<file path="src/rtl/cordic_pkg.sv">
// ============================================================================
// cordic_pkg : shared CORDIC constants (arctan table, gain, pi/2) and FSM type
// Rev 1.0
// ============================================================================
`default_nettype none

package cordic_pkg;

   localparam int CORDIC_W  = 32;
   localparam int CORDIC_WX = CORDIC_W + 2;
   localparam int TAB_DEPTH = 8;

   localparam logic [CORDIC_W-1:0] C_GAIN_K  = 32'h4DBA_AAA5;
   localparam logic [CORDIC_W-1:0] C_HALF_PI = 32'hC90F_DAA2;

   typedef enum logic [1:0] {
      ST_IDLE = 2'd0,
      ST_RUN  = 2'd1,
      ST_DONE = 2'd2
   } state_t;

   // atan(2^-i) scaled by 2^31
   function automatic logic [CORDIC_W-1:0] theta_lut(input logic [2:0] idx);
      logic [CORDIC_W-1:0] v;
      case (idx)
         3'd0:    v = 32'h6487_ED51;
         3'd1:    v = 32'h3B58_CE0A;
         3'd2:    v = 32'h1F5B_75F8;
         3'd3:    v = 32'h0FEA_DD4C;
         3'd4:    v = 32'h07FD_56EC;
         3'd5:    v = 32'h03FF_AAB6;
         3'd6:    v = 32'h01FF_F554;
         default: v = 32'h00FF_FEAA;
      endcase
      return v;
   endfunction

endpackage

`default_nettype wire

</file>
<file path="src/rtl/cordic_seq_if.sv">
// ============================================================================
// cordic_seq_if : start/busy/done handshake and data bus of the CORDIC sequencer
// Optional abort signal present with CORDIC_SEQ_ABORT_EN.   Rev 1.0
// ============================================================================
`default_nettype none

interface cordic_seq_if #(
   parameter int W = 32
);
   logic         start;
   logic [W-1:0] rad;
`ifdef CORDIC_SEQ_ABORT_EN
   logic         abort;
`endif
   logic         busy;
   logic         done;
   logic [W-1:0] sin_o;
   logic [W-1:0] cos_o;

`ifdef CORDIC_SEQ_ABORT_EN
   modport master (output start, rad, abort, input busy, done, sin_o, cos_o);
   modport slave  (input start, rad, abort, output busy, done, sin_o, cos_o);
`else
   modport master (output start, rad, input busy, done, sin_o, cos_o);
   modport slave  (input start, rad, output busy, done, sin_o, cos_o);
`endif

endinterface

`default_nettype wire

</file>
<file path="src/rtl/cordic_stage.sv">
// ============================================================================
// cordic_stage : one combinational CORDIC micro-rotation (rotation mode)
// Rev 1.0
// ============================================================================
`default_nettype none

module cordic_stage
   import cordic_pkg::*;
#(
   parameter int W = CORDIC_W
) (
   input  logic signed [W+1:0] i_x,
   input  logic signed [W+1:0] i_y,
   input  logic signed [W+1:0] i_z,
   input  logic        [2:0]   i_shift,
   input  logic        [W-1:0] i_theta,
   output logic signed [W+1:0] o_x,
   output logic signed [W+1:0] o_y,
   output logic signed [W+1:0] o_z
);

   logic               w_pos;
   logic signed [W+1:0] w_xs;
   logic signed [W+1:0] w_ys;
   logic signed [W+1:0] w_th;

   assign w_pos = ~i_z[W+1];
   assign w_xs  = i_x >>> i_shift;
   assign w_ys  = i_y >>> i_shift;
   assign w_th  = signed'({2'b00, i_theta});

   assign o_x = w_pos ? (i_x - w_ys) : (i_x + w_ys);
   assign o_y = w_pos ? (i_y + w_xs) : (i_y - w_xs);
   assign o_z = w_pos ? (i_z - w_th) : (i_z + w_th);

endmodule

`default_nettype wire

</file>
<file path="src/rtl/cordic_seq.sv">
// ============================================================================
// cordic_seq : iterative sin/cos CORDIC, one micro-rotation per clock.
// Optional CORDIC_SEQ_ABORT_EN adds an abort input.   Rev 1.0
// ============================================================================
`default_nettype none

module cordic_seq
   import cordic_pkg::*;
#(
   parameter int ITER = 8,
   parameter int W    = 32
) (
   input  logic         clk,
   input  logic         reset_n,
   cordic_seq_if.slave  bus
);

   localparam int WX = W + 2;
   localparam logic [2:0] C_LAST = 3'(ITER - 1);

   state_t              r_state;
   state_t              w_next;
   logic [2:0]          r_iter;
   logic signed [WX-1:0] r_x;
   logic signed [WX-1:0] r_y;
   logic signed [WX-1:0] r_z;
   logic signed [WX-1:0] w_x_nx;
   logic signed [WX-1:0] w_y_nx;
   logic signed [WX-1:0] w_z_nx;
   logic [W-1:0]        r_sin;
   logic [W-1:0]        r_cos;
   logic [W-1:0]        w_rad_sat;
   logic                w_last;
   logic                w_abort;
   logic                w_load;
   logic                w_step;
   logic                w_capture;
   logic                w_busy;
   logic                w_done;

`ifdef CORDIC_SEQ_ABORT_EN
   assign w_abort = bus.abort;
`else
   assign w_abort = 1'b0;
`endif

   assign w_last    = (r_iter == C_LAST);
   assign w_rad_sat = (bus.rad > W'(C_HALF_PI)) ? W'(C_HALF_PI) : bus.rad;

   // Negative results clamp to zero, anything at or above 2.0 saturates.
   function automatic logic [W-1:0] clamp_out(input logic signed [WX-1:0] v);
      if (v[WX-1])
         return '0;
      else if (v[WX-2])
         return '1;
      else
         return v[W-1:0];
   endfunction

   cordic_stage #(.W(W)) u_stage (
      .i_x     (r_x),
      .i_y     (r_y),
      .i_z     (r_z),
      .i_shift (r_iter),
      .i_theta (W'(theta_lut(r_iter))),
      .o_x     (w_x_nx),
      .o_y     (w_y_nx),
      .o_z     (w_z_nx)
   );

   always_ff @(posedge clk or negedge reset_n) begin
      if (!reset_n)
         r_state <= ST_IDLE;
      else
         r_state <= w_next;
   end

   always_comb begin
      w_next = r_state;
      case (r_state)
         ST_IDLE: if (bus.start) w_next = ST_RUN;
         ST_RUN: begin
            if (w_abort)
               w_next = ST_IDLE;
            else if (w_last)
               w_next = ST_DONE;
         end
         ST_DONE: w_next = bus.start ? ST_RUN : ST_IDLE;
         default: w_next = ST_IDLE;
      endcase
   end

   always_comb begin
      w_load    = 1'b0;
      w_step    = 1'b0;
      w_capture = 1'b0;
      w_busy    = 1'b0;
      w_done    = 1'b0;
      case (r_state)
         ST_IDLE: w_load = bus.start;
         ST_RUN: begin
            w_busy    = 1'b1;
            w_step    = ~w_abort;
            w_capture = w_last & ~w_abort;
         end
         ST_DONE: begin
            w_done = 1'b1;
            w_load = bus.start;
         end
         default: ;
      endcase
   end

   always_ff @(posedge clk or negedge reset_n) begin
      if (!reset_n) begin
         r_x    <= '0;
         r_y    <= '0;
         r_z    <= '0;
         r_iter <= '0;
      end else if (w_load) begin
         r_x    <= signed'({2'b00, W'(C_GAIN_K)});
         r_y    <= '0;
         r_z    <= signed'({2'b00, w_rad_sat});
         r_iter <= '0;
      end else if (w_step) begin
         r_x    <= w_x_nx;
         r_y    <= w_y_nx;
         r_z    <= w_z_nx;
         r_iter <= r_iter + 3'd1;
      end
   end

   // Results come straight from the final rotation so all ITER steps count.
   always_ff @(posedge clk or negedge reset_n) begin
      if (!reset_n) begin
         r_sin <= '0;
         r_cos <= '0;
      end else if (w_capture) begin
         r_sin <= clamp_out(w_y_nx);
         r_cos <= clamp_out(w_x_nx);
      end
   end

   assign bus.busy  = w_busy;
   assign bus.done  = w_done;
   assign bus.sin_o = r_sin;
   assign bus.cos_o = r_cos;

endmodule

`default_nettype wire
</file>
<file path="src/flat_wrapper.sv">
// flat-port wrapper written by rule: the top's interface ports become plain ports
module cordic_seq_flat import cordic_pkg::*;
#(
   parameter int ITER = 8,
   parameter int W    = 32
)
  (clk, reset_n, bus_start, bus_rad, bus_busy, bus_done, bus_sin_o, bus_cos_o);
  cordic_seq_if #(.W(W)) bus_i ();
  input  logic clk;
  input  logic reset_n;
  input wire logic [$bits(bus_i.start)-1:0] bus_start;
  input wire logic [$bits(bus_i.rad)-1:0] bus_rad;
  output wire logic [$bits(bus_i.busy)-1:0] bus_busy;
  output wire logic [$bits(bus_i.done)-1:0] bus_done;
  output wire logic [$bits(bus_i.sin_o)-1:0] bus_sin_o;
  output wire logic [$bits(bus_i.cos_o)-1:0] bus_cos_o;
  assign bus_i.start = bus_start;
  assign bus_i.rad = bus_rad;
  assign bus_busy = bus_i.busy;
  assign bus_done = bus_i.done;
  assign bus_sin_o = bus_i.sin_o;
  assign bus_cos_o = bus_i.cos_o;
  cordic_seq #(.ITER(ITER), .W(W)) u_core (.clk(clk), .reset_n(reset_n), .bus(bus_i));
endmodule
</file>
<file path="config.mk">
export PLATFORM = ihp-sg13g2
export DESIGN_NAME = cordic_seq_flat
export DESIGN_NICKNAME = d
export VERILOG_FILES = /design/src/rtl/cordic_pkg.sv /design/src/rtl/cordic_seq_if.sv /design/src/rtl/cordic_stage.sv /design/src/rtl/cordic_seq.sv /design/src/flat_wrapper.sv
export SDC_FILE = /design/constraint.sdc
export NUM_CORES = 1
export LEC_CHECK = 0
export BUFFER_PORTS_ARGS = -buffer_cell sg13g2_buf_1
export CAP_MARGIN = 20
export CORE_MARGIN = 17
export CORE_UTILIZATION = 40
export DETAILED_ROUTE_END_ITERATION = 6
export MAX_ROUTING_LAYER = Metal4
export SYNTH_ARGS = -nofsm -noshare
export SYNTH_HDL_FRONTEND = slang
export SYNTH_SLANG_ARGS = --single-unit
</file>
<file path="constraint.sdc">
create_clock -name clk -period 4.1 [get_ports clk]
set_input_delay 0.82 -clock clk [delete_from_list [all_inputs] [get_ports clk]]
set_output_delay 0.82 -clock clk [all_outputs]
set_load 0.005 [all_outputs]
</file>
==> results of run 1 <==
synth_stat cells:
cell type / count / area share [%]
inv_2: 3 / 0.061
buf_16: 6 / 0.77
nor3_1: 80 / 2.0
nor4_2: 6 / 0.37
buf_8: 24 / 1.6
o21ai_1: 308 / 7.9
nor2_2: 3 / 0.092
buf_2: 85 / 2.2
or4_1: 10 / 0.41
and3_1: 17 / 0.61
mux4_1: 53 / 5.7
xnor2_1: 209 / 8.6
or2_1: 30 / 0.77
nand2_1: 270 / 5.5
buf_4: 40 / 1.6
nand2b_1: 50 / 1.3
or3_1: 30 / 1.1
a22oi_1: 90 / 2.8
and4_1: 17 / 0.70
buf_1: 195 / 4.0
a21oi_1: 179 / 4.6
a21o_1: 65 / 2.3
nor3_2: 5 / 0.23
nand3b_1: 16 / 0.57
nand3_1: 64 / 1.6
xor2_1: 49 / 2.0
a221oi_1: 44 / 1.8
nand2_2: 1 / 0.031
mux2_1: 81 / 4.1
and2_1: 72 / 1.8
nor2_1: 208 / 4.3
a21oi_2: 3 / 0.12
nor2b_1: 37 / 0.95
or2_2: 1 / 0.031
nor4_1: 28 / 0.86
dfrbpq_1: 171 / 24
inv_1: 129 / 2.0
and3_2: 1 / 0.036
nand4_1: 33 / 1.0
stage by stage:
step                hold WS, ns  TNS [ns]  utilization [%]  instance area [um2]  instances
floorplan                 0.270         0                -                35500       2713
global placement          0.273    -0.368             40.5                35500       2812
detailed placement        0.275    -17.15             40.5                35500       2813
CTS                       0.282         0             43.2                37900       2879
global route              0.294     -2.45             44.6                39100       2974
finish                    0.276         0             44.6                39100       2974
worst register-to-register path, delay by kind of cell, from the launching register on:
kind	cells	stage delay, ns
xor gates and xnor gates	1	0.19
and+or+nand+nor	9	1.27
AOI/OAI and AO/OA	6	0.88
buffers and inverters	8	0.95
DFF	1	0.21
muxes	2	0.43
how the worst max path moves through the flow:
| stage | endpoint | slack, ns | depth (start not counted) |
|---|---|---|---|
| 6_report | u_core.bus.cos_o[29] | 0.03 | 26 |
| 5_1_grt | u_core.bus.cos_o[22] | -0.12 | 28 |
| 3_5_place_dp | u_core.bus.cos_o[9] | -0.36 | 24 |
| 3_3_place_gp | u_core.bus.cos_o[12] | -0.03 | 22 |
| 4_1_cts | u_core.bus.cos_o[9] | 0.003 | 24 |
| 2_1_floorplan | u_core.bus.cos_o[23] | 0.59 | 28 |
layout make-up:
| cell class | count | area [um2] | share of cell area [%] |
|---|---|---|---|
| Multi-Input combinational cell | 2060 | 23000 | 58.9 |
| Sequential cell | 171 | 8390 | 21.4 |
| Timing Repair Buffer | 551 | 4680 | 12.0 |
| Clock buffer | 49 | 2220 | 5.68 |
| Inverter | 132 | 728 | 1.86 |
| Clock inverter | 11 | 59.9 | 0.153 |
routing by layer:
layer   vias up  routed length [um]  GRT usage (%)
Metal5        -                   0              -
Metal4        0                4790          0.349
Metal3      793               37800           15.5
Metal2     9503               43000           23.8
Metal1     9980                   -              -
sequential cells by signal, summed over array words and instances (netlist names):
| register | count |
|---|---|
| u_core.r_state | 2 |
| u_core.bus.sin_o | 32 |
| u_core.bus.cos_o | 32 |
| u_core.r_z | 34 |
| u_core.r_iter | 3 |
| u_core.r_y | 34 |
| u_core.r_x | 34 |
logic make-up (layout without fill, tap and decap cells):
kind of cell	Yosys count	in the layout	synth area share (%)
AO/OA/AOI/OAI	689	689	19.5
XOR/XNOR	258	258	10.6
buffers and inverters	482	743	12.2
flip-flops	171	171	23.6
multiplexers	134	134	9.84
AND/OR/NAND/NOR	979	979	24.3
what timing repair did:
action	CTS	global route
setup buffers	6	95
pin swaps	6	84
gates resized for setup	11	101
endpoints found under the setup margin	73	79
==> impl_metrics.yaml, run 1 <==
outcome:
  status: "finished with violations"
  violations: "max-fanout violations"
clocking:
  root_buffer: "buf_16"
  clockBufferDepth: 3
  cts_hold_buf: 0
  cts_tree: "done"
  cts_num_sinks: 171
  clk_latency_ns: 0.31
  cts_max_level: 5
  numCtsBuffers: 49
  clkSlewWorstSetupHoldPaths_ns: 0.02
place:
  place_hpwl_um: 66700
  numPortBuffers: 100
  dp_slack_ns: -0.357
  gp_congestion: 0.631
critical_path:
  path_class: "register to register"
  rrSetupSlack_ns: 0.03
  reg2regPathDepth: 26
  critPathMaxStageDelay_ns: 0.28
  cp_top_family: "simple AND/OR/NAND/NOR gates"
  cp-start-kind: "register"
  worstPathArrival_ns: 4.25
  r2r-start: "u_core.r_iter[0]"
  crit_start: "u_core.r_iter[0]"
  cp-end-kind: "register"
  critPathBufInv: 8
  reg2reg_to: "u_core.bus.cos_o[29]"
  critPathRequiredTime_ns: 4.27
  cpMostUsedCell: "nor4_2"
  worstPathMaxFanout: 7
  critPathSlowestCell: "mux4_1"
hold_path:
  min_path_type: "register to register"
  min_from: "u_core.bus.sin_o[10]"
  hold_path_depth: 2
  hold_path_end: "u_core.bus.sin_o[10]"
sta:
  fin_skew_ns: 0.0214
  hold_viol_final: 0
  timing_worst_slew_pin_value_ns: 0.591
  drv_fanout: 1
  rsz0062_at_grt: "yes"
  relSlewSlack_pct: 76.4
  slew_violations: 0
  finalCriticalPeriod_ns: 4.07
  finalSetupViolCount: 0
  fin_crit_sh_pct: 99.4
  fmax_ghz: 0.245
  layout_setup_ws_ns: 0.0256
die:
  num_tap_cells: 0
  io_pins: 101
  fp.dieW_um: 332
  die_area_um2: 110000
  fp.dieH_um: 332
  coreArea_um2: 87600
  start_util_pct: 40.5
  rows: 78
grt:
  grt_usage_pct: 13.4
  grt_pass1_vias: 19300
  grt_pass1_wl_um: 131000
  antenna_found_initial: 0
  grt_max_degree: 17
  grt-ovfl-total: 0
final_layout:
  final.fill_count: 5383
  areaGrowthSynthToFinish_pct: 10.2
  layout_commonest_cell: "buf_1"
  fin_nets: 3000
  n_antenna_cell: 0
  drive_gt1_share_pct: 7.06
  layout_common_cells: "buf_1, o21ai_1, nand2_1"
routing:
  drt_first_pass_iters: 5
  vias: 20300
  wl_per_cell_um: 28.8
  drt-total-wl_um: 85600
  drcViolationCount: 0
  via_per_inst: 6.82
  drt_iter0_drc: 1482
  antenna_left: 0
synth:
  ys_warn_count: 1
  syn_avg_cell_area_um2: 13.1
  ys_ff_latch: 171
  synthesis.nets: 2748
  synthDistinctLibCells: 39
  synthesis.area_um2: 35500
  synthCells: 2713
  ys_seq_area_share_pct: 23.6
run:
  max-cap-violations: 0
Power of run 1 is left out: the tool's default activity adds up to more than one toggle a clock period on the data nets, which glitch-free logic cannot reach.
==> run 2: changes to the inputs <==
Settings changed: PLACE_DENSITY_LB_ADDON from default to 0.12.
==> impl_metrics.yaml, run 2 (same netlist as run 1, synthesis figures left out) <==
sta:
  hold_viol_final: 0
  finalCriticalPeriod_ns: 3.96
  rsz0062_at_grt: "yes"
  slew_violations: 0
  fmax_ghz: 0.253
  finalSetupViolCount: 0
  timing_worst_slew_pin_value_ns: 0.573
  timing.hold.ws_ns: 0.277
  fin_skew_ns: 0.0321
  relSlewSlack_pct: 77.1
  drv_fanout: 1
  fin_crit_sh_pct: 96.5
die:
  rows: 78
  num_tap_cells: 0
  fp.dieW_um: 332
  die_area_um2: 110000
  start_util_pct: 40.5
  io_pins: 101
  fp.dieH_um: 332
  coreArea_um2: 87600
critical_path:
  rrSetupSlack_ns: 0.14
  cp-end-kind: "register"
  worstPathMaxFanout: 8
  crit_start: "u_core.r_iter[0]"
  critPathRequiredTime_ns: 4.29
  critPathSlowestCell: "mux4_1"
  cp-start-kind: "register"
  critPathMaxStageDelay_ns: 0.30
  r2r-start: "u_core.r_iter[0]"
  worstPathArrival_ns: 4.15
  path_class: "register to register"
final_layout:
  n_antenna_cell: 0
  layout_commonest_cell: "buf_1"
  drive_gt1_share_pct: 6.50
  layout_common_cells: "buf_1, o21ai_1, nand2_1"
  areaGrowthSynthToFinish_pct: 9.44
  seq_area_um2: 8390
  fin_nets: 2995
  fin_cells: 2969
  final_cell_area_um2: 38800
  final.fill_count: 5545
  top_regs: "u_core.r_x: 34 flops, u_core.r_y: 34 flops, u_core.r_z: 34 flops"
  multi_input_area_um2: 22900
clocking:
  numCtsBuffers: 49
  clockBufferDepth: 3
  clkSlewWorstSetupHoldPaths_ns: 0.02
  cts_max_level: 5
  clk_latency_ns: 0.32
  root_buffer: "buf_16"
  cts_num_sinks: 171
  cts_tree: "done"
grt:
  grt_pass1_vias: 19500
  grt_pass1_wl_um: 136000
  antenna_found_initial: 0
  grt-ovfl-total: 0
  grt_usage_pct: 14.2
  grt_max_degree: 17
hold_path:
  min_from: "u_core.bus.sin_o[5]"
  min_path_type: "register to register"
routing:
  drt-total-wl_um: 88300
  drt_first_pass_iters: 5
  drt_iter0_drc: 1292
  wl_per_cell_um: 29.7
  antenna_left: 0
  vias: 19800
  drcViolationCount: 0
  via_per_inst: 6.68
outcome:
  violations: "max-fanout violations"
  status: "finished with violations"
place:
  gp_congestion: 0.619
  placedCellCount: 2826
  numPortBuffers: 100
  place_area_um2: 35600
  place_hpwl_um: 70700
run:
  max-cap-violations: 0
-- run 2: changes by cell type in the layout (fill, tap and decap cells not counted), moves of 2 or more --
cell     change
nor4_1       +2
nor3_2       -3
nor2_2       -7
a21oi_2      -4
a21oi_1      +4
buf_1        -4
buf_2        +5
nor3_1       +3
buf_16       -4
buf_4        -2
nor2_1       +7
nor4_2       -2
-- run 2: path summary, 6_finish.rpt --
kind,end,depth (start not counted)
max,u_core.bus.cos_o[19],28
min,u_core.bus.sin_o[5],2
max reg2reg,u_core.bus.cos_o[19],28
min reg2reg,u_core.bus.sin_o[5],2
max in group asynchronous,u_core.r_x[11],4
min in group asynchronous,u_core.r_y[21],1
-- run 2: final cells by class --
type,instances,share of cell area (%)
multi-input cells,2060,59.1
flip-flops and latches,171,21.6
repair buffers,546,11.6
clock buffers,49,5.73
inverters,132,1.87
clock inverters,11,0.154
-- run 2: stage by stage --
stage | TNS (ns) | util (%) | setup slack, ns
4_1_cts | 0 | 43.5 | 0.00572
2_1_floorplan | 0 | - | 0.592
6_report | 0 | 44.3 | 0.142
3_3_place_gp | -8.67 | 40.7 | -0.296
3_5_place_dp | -10.19 | 40.7 | -0.355
5_1_grt | -0.527 | 44.3 | -0.0729
-- run 2: per-layer routing --
metal	vias up	global-route usage [%]	routed length [um]
Metal2	9342	24.7	44900
Metal4	0	0.153	2990
Metal1	9987	-	-
Metal5	-	-	0
Metal3	508	17.1	40400
-- run 2: worst max-delay path, delay by kind of cell, from the launching register on --
family	cells	cell delay, ns
compound gates	4	0.34
buf+inv	9	1.00
flops	1	0.21
mux	2	0.48
xor+xnor	1	0.17
simple gates	12	1.62
-- run 2: what timing repair did --
item                       CTS  global route
setup endpoints to repair   69            79
gates resized for setup     13            52
pin swaps                   14            43
setup buffers               22            61
cloned                       0             0
hold buffers                 0             0
Power of run 2 is left out for the same reason.
==> run 3: changes to the inputs <==
Settings changed: CTS_BUF_LIST from default to sg13g2_buf_8.
==> impl_metrics.yaml, run 3 (same netlist as run 1, synthesis figures left out) <==
sta:
  relSlewSlack_pct: 77.2
  fmax_ghz: 0.249
  fin_crit_sh_pct: 97.8
  fin_skew_ns: 0.0268
  rsz0062_at_grt: "yes"
  timing_worst_slew_pin_value_ns: 0.572
  finalSetupViolCount: 0
  drv_fanout: 1
  slew_violations: 0
  finalCriticalPeriod_ns: 4.01
  hold_viol_final: 0
critical_path:
  critPathRequiredTime_ns: 4.33
  critPathSlowestCell: "a221oi_1"
  worstPathMaxFanout: 8
  crit_start: "u_core.r_iter[1]"
  path_class: "register to register"
  cp-start-kind: "register"
  cpMostUsedCell: "buf_1"
  cp-end-kind: "register"
  critPathMaxStageDelay_ns: 0.24
  worstPathArrival_ns: 4.25
  r2r-start: "u_core.r_iter[1]"
routing:
  drcViolationCount: 0
  via_per_inst: 6.69
  dr_wl_metal3_um: 40400
  wl_metal4_um: 3000
  wl_per_cell_um: 29.7
  drt-total-wl_um: 87900
  antenna_left: 0
  drt_first_pass_iters: 4
  drt_iter0_drc: 1309
  metal2_length_um: 44600
  vias: 19800
  top_layer: "Metal4"
grt:
  grt-ovfl-total: 0
  grt_pass1_vias: 19500
  grt_max_degree: 17
  antenna_found_initial: 0
  grt_usage_pct: 14.2
  grt_pass1_wl_um: 136000
clocking:
  clkSlewWorstSetupHoldPaths_ns: 0.03
  cts_hold_buf: 0
  cts_max_level: 5
  cts_tree: "done"
  clk_latency_ns: 0.35
  root_buffer: "buf_8"
  clockBufferDepth: 3
  cts_num_sinks: 171
  numCtsBuffers: 49
final_layout:
  layout_commonest_cell: "buf_1"
  n_antenna_cell: 0
  fin_nets: 2986
  areaGrowthSynthToFinish_pct: 6.34
  layout_common_cells: "buf_1, o21ai_1, nand2_1"
  fin_util_pct: 43.1
  drive_gt1_share_pct: 6.79
  top_regs: "u_core.r_x: 34 flops, u_core.r_y: 34 flops, u_core.r_z: 34 flops"
die:
  coreArea_um2: 87600
  start_util_pct: 40.5
  num_tap_cells: 0
  die_area_um2: 110000
  rows: 78
  fp.dieW_um: 332
  io_pins: 101
  fp.dieH_um: 332
hold_path:
  min_from: "u_core.bus.sin_o[16]"
  min_path_type: "register to register"
place:
  gp_congestion: 0.619
  numPortBuffers: 100
  place_hpwl_um: 70700
outcome:
  violations: "max-fanout violations"
  status: "finished with violations"
run:
  max-cap-violations: 0
[run 3: worst paths after layout]
check	endpoint	slack, ns	cells after the start
worst min register to register	u_core.bus.sin_o[16]	0.28	2
worst max register to register	u_core.r_x[32]	0.09	33
worst max-delay path	u_core.r_x[32]	0.09	33
min in group asynchronous	u_core.r_y[21]	0.95	1
worst min-delay path	u_core.bus.sin_o[16]	0.28	2
max in group asynchronous	u_core.r_z[7]	2.34	4
[run 3: what timing repair did]
item | in CTS | in global routing
pin swaps | 13 | 36
setup buffers | 21 | 53
resized for setup | 12 | 60
gates cloned | 0 | 0
endpoints found under the setup margin | 70 | 79
[run 3: critical path, delay by kind of cell (launching register included)]
kind	cells	cell delay, ns
AND/OR/NAND/NOR	13	1.68
AO/OA/AOI/OAI	5	0.52
multiplexers	1	0.16
flip-flops	1	0.21
buffers and inverters	14	1.32
[run 3: stage by stage]
stage          cells  instance area [um2]  hold WS (ns)  TNS [ns]  worst slack (ns)
2_1_floorplan   2713                35500         0.270         0             0.592
3_3_place_gp    2826                35600         0.269     -8.67            -0.296
3_5_place_dp    2826                35600         0.274    -10.19            -0.355
4_1_cts         2907                37100         0.282         0           0.00513
5_1_grt         2960                37700         0.289    -0.666           -0.0612
6_report        2960                37700         0.277         0            0.0882
[run 3: final cells by class]
| cell class | count | area [um2] |
|---|---|---|
| Timing Repair Buffer | 537 | 4430 |
| Clock inverter | 11 | 59.9 |
| Sequential cell | 171 | 8390 |
| Inverter | 132 | 726 |
| Clock buffer | 49 | 1160 |
| Multi-Input combinational cell | 2060 | 23000 |
| Fill cell | 5621 | 49900 |
[run 3: per-layer routing]
layer   vias up  track usage, %
Metal5        -               -
Metal4        0          0.0996
Metal3      519            17.0
Metal2     9330            24.8
Metal1     9965               -
Power of run 3 is left out for the same reason.
